<file path="config.mk">
export PLATFORM = ihp-sg13g2
export DESIGN_NAME = cdb_writeback_arbiter
export DESIGN_NICKNAME = d
export VERILOG_FILES = /design/src/rtl/cdb_writeback_arbiter.sv
export SDC_FILE = /design/constraint.sdc
export NUM_CORES = 1
export LEC_CHECK = 0
export BUFFER_PORTS_ARGS = -buffer_cell sg13g2_buf_1
export CORE_MARGIN = 35
export CORE_UTILIZATION = 53
export DETAILED_ROUTE_END_ITERATION = 8
export PLACE_DENSITY_LB_ADDON = 0.1
export SETUP_SLACK_MARGIN = 0.2
export SKIP_CTS_REPAIR_TIMING = 1
export SLEW_MARGIN = 10
export SYNTH_ARGS = -nofsm -noshare
export SYNTH_HDL_FRONTEND = slang
export SYNTH_SLANG_ARGS = --single-unit
</file>
<file path="constraint.sdc">
create_clock -name clk -period 1.6 [get_ports clk]
set_input_delay 0.16 -clock clk [delete_from_list [all_inputs] [get_ports clk]]
set_output_delay 0.16 -clock clk [all_outputs]
set_load 0.03 [all_outputs]
</file>
<file path="src/rtl/cdb_writeback_arbiter.sv">
// Common data bus writeback arbiter: three result FIFOs (ALU, MUL, DIV) feeding
// one registered broadcast port, chosen round-robin, with stall hold, flush and sticky drop flags.
module cdb_writeback_arbiter #(
    parameter int DEPTH = 4
) (
    input  logic        clk,
    input  logic        reset,
    input  logic        alu_done,
    input  logic        mul_done,
    input  logic        div_done,
    input  logic [31:0] alu_value,
    input  logic [31:0] mul_value,
    input  logic [31:0] div_value,
    input  logic [31:0] alu_pc,
    input  logic [31:0] mul_pc,
    input  logic [31:0] div_pc,
    input  logic [7:0]  alu_paddr,
    input  logic [7:0]  mul_paddr,
    input  logic [7:0]  div_paddr,
    output logic        alu_ready,
    output logic        mul_ready,
    output logic        div_ready,
    input  logic        flush,
    input  logic        cdb_stall,
    output logic        cdb_valid,
    output logic [31:0] cdb_value,
    output logic [31:0] cdb_pc,
    output logic [7:0]  cdb_paddr,
    output logic [1:0]  cdb_src,
    output logic [2:0]  overflow
);

    localparam int AW = $clog2(DEPTH);
    localparam int EW = 72;

    logic [2:0]    done_vec;
    logic [EW-1:0] in_entry [3];
    logic [EW-1:0] head [3];
    logic [2:0]    full;
    logic [2:0]    non_empty;
    logic [2:0]    pop;
    logic [2:0]    ovf;

    logic          load;
    logic          grant_any;
    logic [1:0]    grant_src;
    logic [1:0]    start_src;
    logic [1:0]    last_reg;

    logic          cdb_valid_reg;
    logic [31:0]   cdb_value_reg;
    logic [31:0]   cdb_pc_reg;
    logic [7:0]    cdb_paddr_reg;
    logic [1:0]    cdb_src_reg;

    assign done_vec    = {div_done, mul_done, alu_done};
    assign in_entry[0] = {alu_value, alu_pc, alu_paddr};
    assign in_entry[1] = {mul_value, mul_pc, mul_paddr};
    assign in_entry[2] = {div_value, div_pc, div_paddr};

    genvar gi;
    generate
        for (gi = 0; gi < 3; gi++) begin : g_fifo
            logic [EW-1:0] mem [DEPTH];
            logic [AW-1:0] wr_ptr_reg;
            logic [AW-1:0] rd_ptr_reg;
            logic [AW:0]   count_reg;
            logic          ovf_reg;
            logic          push;

            assign full[gi]      = (count_reg == (AW+1)'(DEPTH));
            assign non_empty[gi] = (count_reg != '0);
            assign push          = done_vec[gi] && !full[gi] && !flush;
            assign head[gi]      = mem[rd_ptr_reg];
            assign ovf[gi]       = ovf_reg;

            always_ff @(posedge clk) begin
                if (push) begin
                    mem[wr_ptr_reg] <= in_entry[gi];
                end
            end

            // Pointers wrap naturally because DEPTH is a power of two.
            always_ff @(posedge clk or negedge reset) begin
                if (!reset) begin
                    wr_ptr_reg <= '0;
                    rd_ptr_reg <= '0;
                    count_reg  <= '0;
                end else if (flush) begin
                    wr_ptr_reg <= '0;
                    rd_ptr_reg <= '0;
                    count_reg  <= '0;
                end else begin
                    if (push) begin
                        wr_ptr_reg <= wr_ptr_reg + 1'b1;
                    end
                    if (pop[gi]) begin
                        rd_ptr_reg <= rd_ptr_reg + 1'b1;
                    end
                    case ({push, pop[gi]})
                        2'b10:   count_reg <= count_reg + 1'b1;
                        2'b01:   count_reg <= count_reg - 1'b1;
                        default: count_reg <= count_reg;
                    endcase
                end
            end

            // Drop flag survives flush; only reset clears it.
            always_ff @(posedge clk or negedge reset) begin
                if (!reset) begin
                    ovf_reg <= 1'b0;
                end else if (done_vec[gi] && full[gi] && !flush) begin
                    ovf_reg <= 1'b1;
                end
            end
        end
    endgenerate

    assign alu_ready = !full[0];
    assign mul_ready = !full[1];
    assign div_ready = !full[2];
    assign overflow  = ovf;

    assign start_src = (last_reg == 2'd2) ? 2'd0 : last_reg + 2'd1;
    assign load      = !cdb_valid_reg || !cdb_stall;

    // Scan lowest priority first so the highest-priority non-empty source wins last.
    always_comb begin
        logic [2:0] sum;
        logic [1:0] cand;
        grant_any = 1'b0;
        grant_src = 2'd0;
        sum       = 3'd0;
        cand      = 2'd0;
        for (int k = 2; k >= 0; k--) begin
            sum  = {1'b0, start_src} + 3'(k);
            cand = (sum >= 3'd3) ? 2'(sum - 3'd3) : sum[1:0];
            if (non_empty[cand]) begin
                grant_any = 1'b1;
                grant_src = cand;
            end
        end
    end

    always_comb begin
        pop = 3'b000;
        if (load && grant_any && !flush) begin
            pop[grant_src] = 1'b1;
        end
    end

    always_ff @(posedge clk or negedge reset) begin
        if (!reset) begin
            cdb_valid_reg <= 1'b0;
            cdb_value_reg <= '0;
            cdb_pc_reg    <= '0;
            cdb_paddr_reg <= '0;
            cdb_src_reg   <= '0;
            last_reg      <= 2'd2;
        end else if (flush) begin
            cdb_valid_reg <= 1'b0;
        end else if (load) begin
            if (grant_any) begin
                cdb_valid_reg <= 1'b1;
                {cdb_value_reg, cdb_pc_reg, cdb_paddr_reg} <= head[grant_src];
                cdb_src_reg   <= grant_src;
                last_reg      <= grant_src;
            end else begin
                cdb_valid_reg <= 1'b0;
            end
        end
    end

    assign cdb_valid = cdb_valid_reg;
    assign cdb_value = cdb_value_reg;
    assign cdb_pc    = cdb_pc_reg;
    assign cdb_paddr = cdb_paddr_reg;
    assign cdb_src   = cdb_src_reg;

endmodule

</file>
== Word-level counts from Yosys, hierarchy flattened ==
Memory sizes are Yosys's and may differ from the RTL's.
Cells that the tools add are included.
Cells by class
  eq/ne operators: 10
  bitwise operators: 2
  $add $sub $neg: 18
  $lt $le $gt $ge: 9
  muxes and demuxes: 49
  reductions and logical operators: 36
Operators by type and width (count)
  $bmux 72 s2: 1
  $mux 72: 2
  $mux 2: 19
  $pmux 3 s2: 3
  $reduce_bool 3->1: 6
  $mux 1: 16
  $logic_and 1x1->1: 15
  $add 2x1->2 const B: 7
  $reduce_bool 2->1: 7
  $lt 2x3->1 const B: 4
  $mux 3: 4
  $add 3x1->3 const B: 3
  $eq 3x3->1 const B: 3
  $sub 3x1->3 const B: 3
  $eq 2x2->1 const B: 4
  $bmux 1 s2: 3
  $eq 2x1->1 const B: 3
  $ge 3x2->1 const B: 2
  $logic_not 1->1: 6
  $sub 2x2->2 const B: 3
  $add 2x1->3 const B: 1
  $add 2x2->3 const B: 1
  $ge 3x3->1 const B: 1
  $not 2->3: 1
  other kinds (6): 6
Word-level totals
  output and inout port bits: 81
  bits in writable memories: 864
  bits of input ports: 223
  memories kept: 3
  bits in registers: 101
  word-level logic and storage cells: 145
Memory list
  g_fifo[0].mem: depth 4, bits a word 72, rd ports 1, clocked after memory_dff 0, write ports 1, RTL line 64  | logic [EW-1:0] mem [DEPTH];
  g_fifo[1].mem: depth 4, bits a word 72, rd ports 1, clocked after memory_dff 0, write ports 1, RTL line 64
  g_fifo[2].mem: depth 4, bits a word 72, rd ports 1, clocked after memory_dff 0, write ports 1, RTL line 64

== Logic depth before layout (Yosys ltp) ==
Gate-level depths: netlist of the first run.
  depth after elaboration: 18
  gate-level depth with buffers: 10

== Least setup slack after synthesis of the first run ==
Ideal clock, no wire load.
  path kind: register -> register
  start: register g_fifo[2].count_reg[2]
  end: register g_fifo[1].count_reg[1]
  cell stages (with the launch flop): 10
  setup time: 0.128 ns
  slack: 0.370 ns
  arrival time: 1.102 ns
  clock period less this slack: 1.230 ns
  path buffers: 4
  cell sequence: dfrbpq_1 buf_8 or3_1 buf_4 a221oi_1 buf_8 and2_1 buf_4 a221oi_1 o21ai_1
Between the ends
  word-level cells in the longest chain between the ends: 14
  elaborated cells on any way between the ends: 26
Ends and longest elaborated chain
  from (decl): RTL line 67  | logic [AW:0] count_reg;
  from (signal assigned): RTL line 101  | 2'b10: count_reg <= count_reg + 1'b1;
  from (signal assigned): RTL line 102  | 2'b01: count_reg <= count_reg - 1'b1;
  from (signal assigned): RTL line 103  | default: count_reg <= count_reg;
  $reduce_bool 3->1 *: RTL line 72  | assign non_empty[gi] = (count_reg != '0);
  $bmux 1 s2: RTL line 138  | if (non_empty[cand]) begin
  $mux 1 (implied by the code): RTL line 138
  $mux 2 (3 in series): RTL line 138
  $lt 2x3->1 (implied by the code) / $ge 2x1->1 (equally long branches): RTL line 148  | pop[grant_src] = 1'b1;
  $logic_and 1x1->1 (implied by the code): RTL line 148
  $mux 1 (implied by the code): RTL line 148
  $demux 1 s2: RTL line 148
  $mux 3 *: RTL line 147  | if (load && grant_any && !flush) begin
  $eq 2x1->1 / $eq 2x2->1 (equally long branches): RTL line 100  | case ({push, pop[gi]})
  $pmux 3 s2: RTL line 100
  $mux 3: RTL line 89  | end else if (flush) begin
  to (signal assigned): RTL line 101
  to (signal assigned): RTL line 102
  to (signal assigned): RTL line 103
  to (decl): RTL line 67
Every way passes the cells marked *; elsewhere a longest branch is shown, timed or not. The select of a mux whose other input is x is not followed.
A chain may end at the register's enable or synchronous reset.

== Worst setup path in the final report of the first run ==
  start: input port div_done
  end: memory g_fifo[2].mem[3][37]
Between the ends
  word-level cells in the longest chain between the ends: 4
Ends and longest elaborated chain
  from (decl): RTL line 10  | input logic div_done,
  $logic_and 1x1->1 (2 in series): RTL line 73  | assign push = done_vec[gi] && !full[gi] && !flush;
  $mux 1: RTL line 78  | if (push) begin
  $mux 1 (implied by the code): RTL line 79  | mem[wr_ptr_reg] <= in_entry[gi];
  to (decl): RTL line 64
No other way between the ends.

==> flow_summary_export.csv, run 1 <==
group,metric,value,unit
synthesis,synth_top_flop_cell,"sg13g2_dfrbpq_1",
finish,syn_to_final_growth,27.2,%
outcome,failed_checks,"max-fanout violations",
power,netSwitchingPower,19500,uW
place,place.detailed.instances,4189,
synthesis,synth_top_area_cell,"sg13g2_dfrbpq_1",
synthesis,synth_area,80200,sq um
timing,final-max-slew-violation-count,0,
global_routing,vias_in_the_first_global_route,28239,
synthesis,ys_seq_elements,964,
place,finalWeightedCongestion,0.542,
power,internal_power,69400,uW
worst_hold_path,whs_path_depth,3,
drt,drc_violations,0,
timing,worst_clock_skew,0.00734,ns
floorplan,die_width,459,um
power,total_leakage_power,3.88,uW
finish,layout.cells.most_common,"sg13g2_dfrbpq_1",
setup_path,critPathArrivalTime,1.70,ns
global_routing,grt_usage,9.56,%
synthesis,syn_inst,2874,
power,ir_drop,20.6,mV
drt,vias,26721,
floorplan,taps,0,
timing,period_minus_slack,1.42,ns
timing,maxSlewHeadroom,86.7,%
setup_path,cp_slowest_cell,"sg13g2_dlygate4sd3_1",
setup_path,crit_top_cell,"sg13g2_buf_8",
place,half_perimeter_wire_length_after_placement,125000,um
drt,drtIter0Drc,1103,
global_routing,globalRoute.totalOverflow,0,
synthesis,yosysSeqAreaShare,58.9,%
floorplan,dieHeight,459,um
cts,clock_latency,0.40,ns
setup_path,worstPathCellList,"dlygate4sd3_1, buf_1, nand2b_1, a21oi_1, nand3_1, buf_8, buf_4, buf_8, mux2_1",
synthesis,count_of_distinct_cell_types_in_the_synthesized_netlist,38,
worst_hold_path,worst_hold_path_type,"input pin to flop",
global_routing,number_of_antenna_violations_at_the_first_check_in_global_routing,5,
finish,top_library_cells_by_usage_in_the_layout_fill_and_taps_aside,"sg13g2_dfrbpq_1 (951), sg13g2_mux2_1 (865), sg13g2_tiehi (864)",
floorplan,num_io_pins,304,
timing,rsz0062_at_grt,"yes",
floorplan,rows,102,
cts,clk_pin_slew_worst_paths,0.02,ns
setup_path,crit_path_end_kind,"flop",
synthesis,syn_area_per_cell,27.9,sq um
power,p_comb_share,21.4,%
timing,worst-slew-pin-transition,0.335,ns
finish,largest_reg_flops,864,
synthesis,synth.area.top_cells,"sg13g2_dfrbpq_1 (59%), sg13g2_mux2_1 (20%), sg13g2_mux4_1 (10%), sg13g2_a21oi_1 (1.8%), sg13g2_o21ai_1 (1.8%)",
floorplan,placeableCoreArea,150000,sq um
cts,cts_tree,"built",
power,power.share.switching,21.9,%
setup_path,timing.setup.critical_path_class,"input pin to flop",
place,numPortBuffers,303,
finish,design.final.nets,4863,
cts,cts_root_buffer,"sg13g2_buf_16",
drt,post_detailed_route_count_of_antenna_violating_nets,0,
power,power_density,871,nW/um^2
setup_path,slowest_delay,0.39,ns
timing,period_share,89.0,%
floorplan,floorplan.initialDensity,53.5,%
timing,finalHoldWorstSlack,0.0737,ns
timing,report.final.setup_viol,0,
synthesis,yosys_warnings,1,
power,share_seq_of_total_power,51.9,%
outcome,outcome,"finished with violations",
finish,drive_gt1_share,11.1,%
power,clock_power_share,26.7,%
cts,numCtsBuffers,170,
cts,ctsLongestPathBuffers,4,
floorplan,design.die.area,211000,sq um
finish,fin_cells,4646,
setup_path,startpoint_type,"input pin",
cts,cts_num_sinks,964,
power,p_total,88900,uW
finish,fillCellCount,6350,
finish,n_antenna_cell,0,
global_routing,grt_pass1_wl,229000,um
drt,drt-pass1-iter-count,5,
timing,final_hold_viol_count,0,
setup_path,rr_worst_depth,8,
setup_path,critical_path_required,1.88,ns
setup_path,worst-path-max-fanout,8,
run,drv_cap,0,
timing,max_freq,0.702,GHz
cts,cts.htree.levels,5,
timing,fanout_violations,1,
global_routing,grt_max_degree,17,
drt,post_drt_wl_per_cell,34.8,um
synthesis,synthDominantCellAreaShare,58.9,%
drt,routed_wirelength,162000,um
drt,viasPerCell,5.75,
==> critical path, delay by kind of cell <==
family / cells / cell delay [ns]
simple gates: 2 / 0.31
buf+inv: 5 / 0.88
mux: 1 / 0.15
compound gates: 1 / 0.20
==> logic make-up (layout without fill, tap and decap cells) <==
family | count (synthesis) | after routing | synth area share [%]
other | 1 | 864 | 0.00905
muxes | 1081 | 1081 | 29.8
xor gates and xnor gates | 9 | 9 | 0.163
and+or+nand+nor | 159 | 159 | 1.98
DFF | 964 | 964 | 58.9
buffers and inverters | 320 | 1229 | 5.22
AOI/OAI and AO/OA | 340 | 340 | 3.94
==> power by group through the flow <==
stage               sequential (uW)  clock (uW)  combinational (uW)
finish                        46100       23700               19000
global route                  46700       24800               20500
CTS                           46200       23900               17300
detailed placement            46400           0               17200
global placement              46300           0               17000
floorplan                     45900           0               12300
==> cells in the mapped netlist, drive strengths merged (2+ instances only) <==
cell	instances
a21o	9
a21oi	164
a221oi	4
a22oi	4
and2	6
and4	3
buf	235
dfrbpq	964
inv	85
mux2	865
mux4	216
nand2	86
nand2b	6
nand3	6
nand3b	9
nand4	3
nor2	19
nor2b	10
nor3	4
nor4	2
o21ai	159
or3	4
xnor2	7
xor2	2
==> through the flow <==
stage               util, %  worst slack [ns]  setup TNS, ns  instance area [sq um]
floorplan                 -             0.370              0                  86500
finish                 68.1             0.176              0                 102000
global placement       59.6           -0.0828         -0.778                  89300
detailed placement     59.6           -0.0696          -1.10                  89300
CTS                    64.9          0.000753              0                  97300
global route           68.1             0.138              0                 102000
==> final cells by class <==
cell class,instances,area (sq um),share of cell area (%)
clock buffer,177,8030,7.87
clock inverter,1,10.9,0.0107
inverter,85,464,0.455
multi-input combinational,1589,28800,28.2
sequential,964,47200,46.3
tie,864,6270,6.14
timing repair buffer,966,11200,11.0
==> path summary, 6_finish.rpt <==
| path | from | slack, ns | end |
|---|---|---|---|
| setup / recovery | div_done | 0.18 | g_fifo[2].mem[3][37]$_DFFE_PP_ |
| hold / removal | cdb_stall | 0.07 | cdb_valid$_DFFE_PN0P_ |
| setup reg to reg | g_fifo[2].count_reg[2]$_DFFE_PN0P_ | 0.21 | cdb_pc[30]$_DFFE_PN0P_ |
| hold reg to reg | cdb_pc[4]$_DFFE_PN0P_ | 0.28 | cdb_pc[4]$_DFFE_PN0P_ |
| max in group asynchronous | reset | 0.96 | g_fifo[1].rd_ptr_reg[0]$_DFFE_PN0P_ |
| min in group asynchronous | reset | 0.21 | g_fifo[0].count_reg[0]$_DFFE_PN0P_ |
==> metal layers <==
layer | up-vias | global-route usage (%) | wire length, um
Metal5 | - | 0 | 62
Metal4 | 12 | 0.0392 | 1520
Metal3 | 239 | 15.3 | 70000
Metal2 | 12255 | 23.7 | 89900
Metal1 | 14215 | - | -
No activity file was read; power rests on OpenSTA's default activity.
==> run 2, diff against run 1 <==
CORE_ASPECT_RATIO = 0.8   (was unset)
clock period = 1.25 ns   (was 1.6 ns; I/O delays follow)
==> flow_summary_export.csv, run 2 (synthesis results as in run 1) <==
group,metric,value,unit
drt,metal3RoutedLength,70800,um
cts,ctsLongestPathBuffers,4,
floorplan,dieHeight,418,um
setup_path,worstPathBufferInverterCount,4,
setup_path,cp_slowest_cell,"sg13g2_or3_1",
timing,report.final.setup_viol,75,
cts,clock_latency,0.41,ns
drt,routed_wirelength,160000,um
drt,drtIter0Drc,1033,
power,p_total,116000,uW
timing,fanout_violations,1,
timing,period_share,112,%
floorplan,taps,0,
timing,final-max-slew-violation-count,0,
drt,vias,27047,
floorplan,placeableCoreArea,150000,sq um
outcome,failed_checks,"max-fanout violations, negative setup slack",
global_routing,vias_in_the_first_global_route,28732,
drt,post_drt_wl_per_cell,34.0,um
power,ir_drop,26.9,mV
drt,drt-pass1-iter-count,5,
setup_path,critPathArrivalTime,1.68,ns
floorplan,floorplan.initialDensity,53.6,%
finish,syn_to_final_growth,32.6,%
setup_path,worst-path-max-fanout,8,
cts,cts_num_sinks,964,
cts,cts_tree,"built",
drt,top_layer_used,"Metal5",
timing,period_minus_slack,1.40,ns
place,finalWeightedCongestion,0.531,
setup_path,worstPathCellList,"or3_1, a221oi_1, buf_2, buf_8, buf_16, buf_16, a21oi_2, o21ai_1, o21ai_1",
setup_path,worst_path_dominant_cell_family,"compound AO/OA/AOI/OAI gates",
timing,final_hold_viol_count,0,
run,drv_cap,0,
power,total_leakage_power,3.71,uW
setup_path,critical_path_required,1.53,ns
cts,cts_root_buffer,"sg13g2_buf_16",
global_routing,grt_pass1_wl,228000,um
place,numPortBuffers,303,
drt,route.layer.metal2.wl,87600,um
power,power_density,1090,nW/um^2
worst_hold_path,worst_hold_path_type,"input pin to flop",
cts,cts.htree.levels,5,
setup_path,slowest_delay,0.21,ns
floorplan,design.die.area,211000,sq um
drt,metal4_wl_post_dr,1590,um
finish,design.final.nets,4919,
finish,postLayoutCellArea,106000,sq um
drt,viasPerCell,5.75,
global_routing,grt_usage,9.38,%
setup_path,crit_path_end_kind,"flop",
global_routing,grt_max_degree,17,
setup_path,startpoint_type,"flop",
cts,clk_pin_slew_worst_paths,0.02,ns
finish,n_antenna_cell,0,
global_routing,globalRoute.totalOverflow,0,
outcome,outcome,"finished with violations",
global_routing,number_of_antenna_violations_at_the_first_check_in_global_routing,2,
place,placedInstanceArea,91300,sq um
timing,rsz0062_at_grt,"yes",
floorplan,num_io_pins,304,
timing,worst_clock_skew,0.0125,ns
timing,max_freq,0.714,GHz
timing,timing.final.ws_setup,-0.150,ns
place,half_perimeter_wire_length_after_placement,123000,um
finish,largest_reg_flops,864,
finish,drive_gt1_share,14.4,%
drt,post_detailed_route_count_of_antenna_violating_nets,0,
timing,maxSlewHeadroom,87.2,%
setup_path,timing.setup.critical_path_class,"flop to flop",
floorplan,die_width,505,um
finish,top_library_cells_by_usage_in_the_layout_fill_and_taps_aside,"sg13g2_dfrbpq_1 (955), sg13g2_mux2_1 (865), sg13g2_tiehi (864)",
timing,finalHoldWorstSlack,0.0651,ns
drt,drc_violations,0,
finish,layout.cells.most_common,"sg13g2_dfrbpq_1",
timing,worst-slew-pin-transition,0.320,ns
cts,numCtsBuffers,170,
floorplan,rows,91,
[run 2: cell types whose count changed in the layout (fill, tap and decap cells not counted), sizes merged]
cell,change
buf,+57
dlygate4sd3,-1
[run 2: worst paths after layout]
path | slack (ns) | to | cells after the start | start
worst max-delay path | -0.15 | cdb_value[18]$_DFFE_PN0P_ | 9 | g_fifo[2].count_reg[1]$_DFFE_PN0P_
worst min-delay path | 0.07 | g_fifo[1].ovf_reg$_DFFE_PN0P_ | 5 | mul_done
worst max register to register | -0.15 | cdb_value[18]$_DFFE_PN0P_ | 9 | g_fifo[2].count_reg[1]$_DFFE_PN0P_
worst min register to register | 0.28 | cdb_value[25]$_DFFE_PN0P_ | 2 | cdb_value[25]$_DFFE_PN0P_
max in group asynchronous | 0.68 | cdb_pc[19]$_DFFE_PN0P_ | 3 | reset
min in group asynchronous | 0.27 | cdb_valid$_DFFE_PN0P_ | 2 | reset
[run 2: per-layer routing]
layer,vias to the layer above,GRT usage (%)
Metal1,14330,-
Metal2,12461,22.7
Metal3,250,15.5
Metal4,6,0
Metal5,-,0
[run 2: worst register-to-register path: cells and delay by family, from the launching register on]
kind / cells / stage delay [ns]
compound gates: 4 / 0.45
buf+inv: 4 / 0.42
simple gates: 1 / 0.21
flops: 1 / 0.19
[run 2: through the flow]
stage / instances / setup slack, ns / setup TNS, ns / util, %
after floorplan: 3737 / 0.0276 / 0 / -
after global placement: 4246 / -0.311 / -118.93 / 61.1
after detailed placement: 4246 / -0.315 / -116.41 / 61.1
after CTS: 4424 / -0.202 / -18.22 / 66.4
after global routing: 4702 / -0.189 / -18.94 / 71.1
final: 4702 / -0.150 / -4.21 / 71.1
[run 2: final cells by class]
type | count | area [sq um]
sequential | 964 | 47200
fill | 5970 | 43200
multi-input combinational | 1589 | 29100
timing repair buffer | 1022 | 15200
clock buffer | 177 | 8030
tie | 864 | 6270
inverter | 85 | 474
clock inverter | 1 | 10.9
[run 2: where the power goes]
group	internal [uW]	switching, uW
Clock	20600	9710
Sequential	55300	3700
Combinational	14800	12000
Total	90700	25400
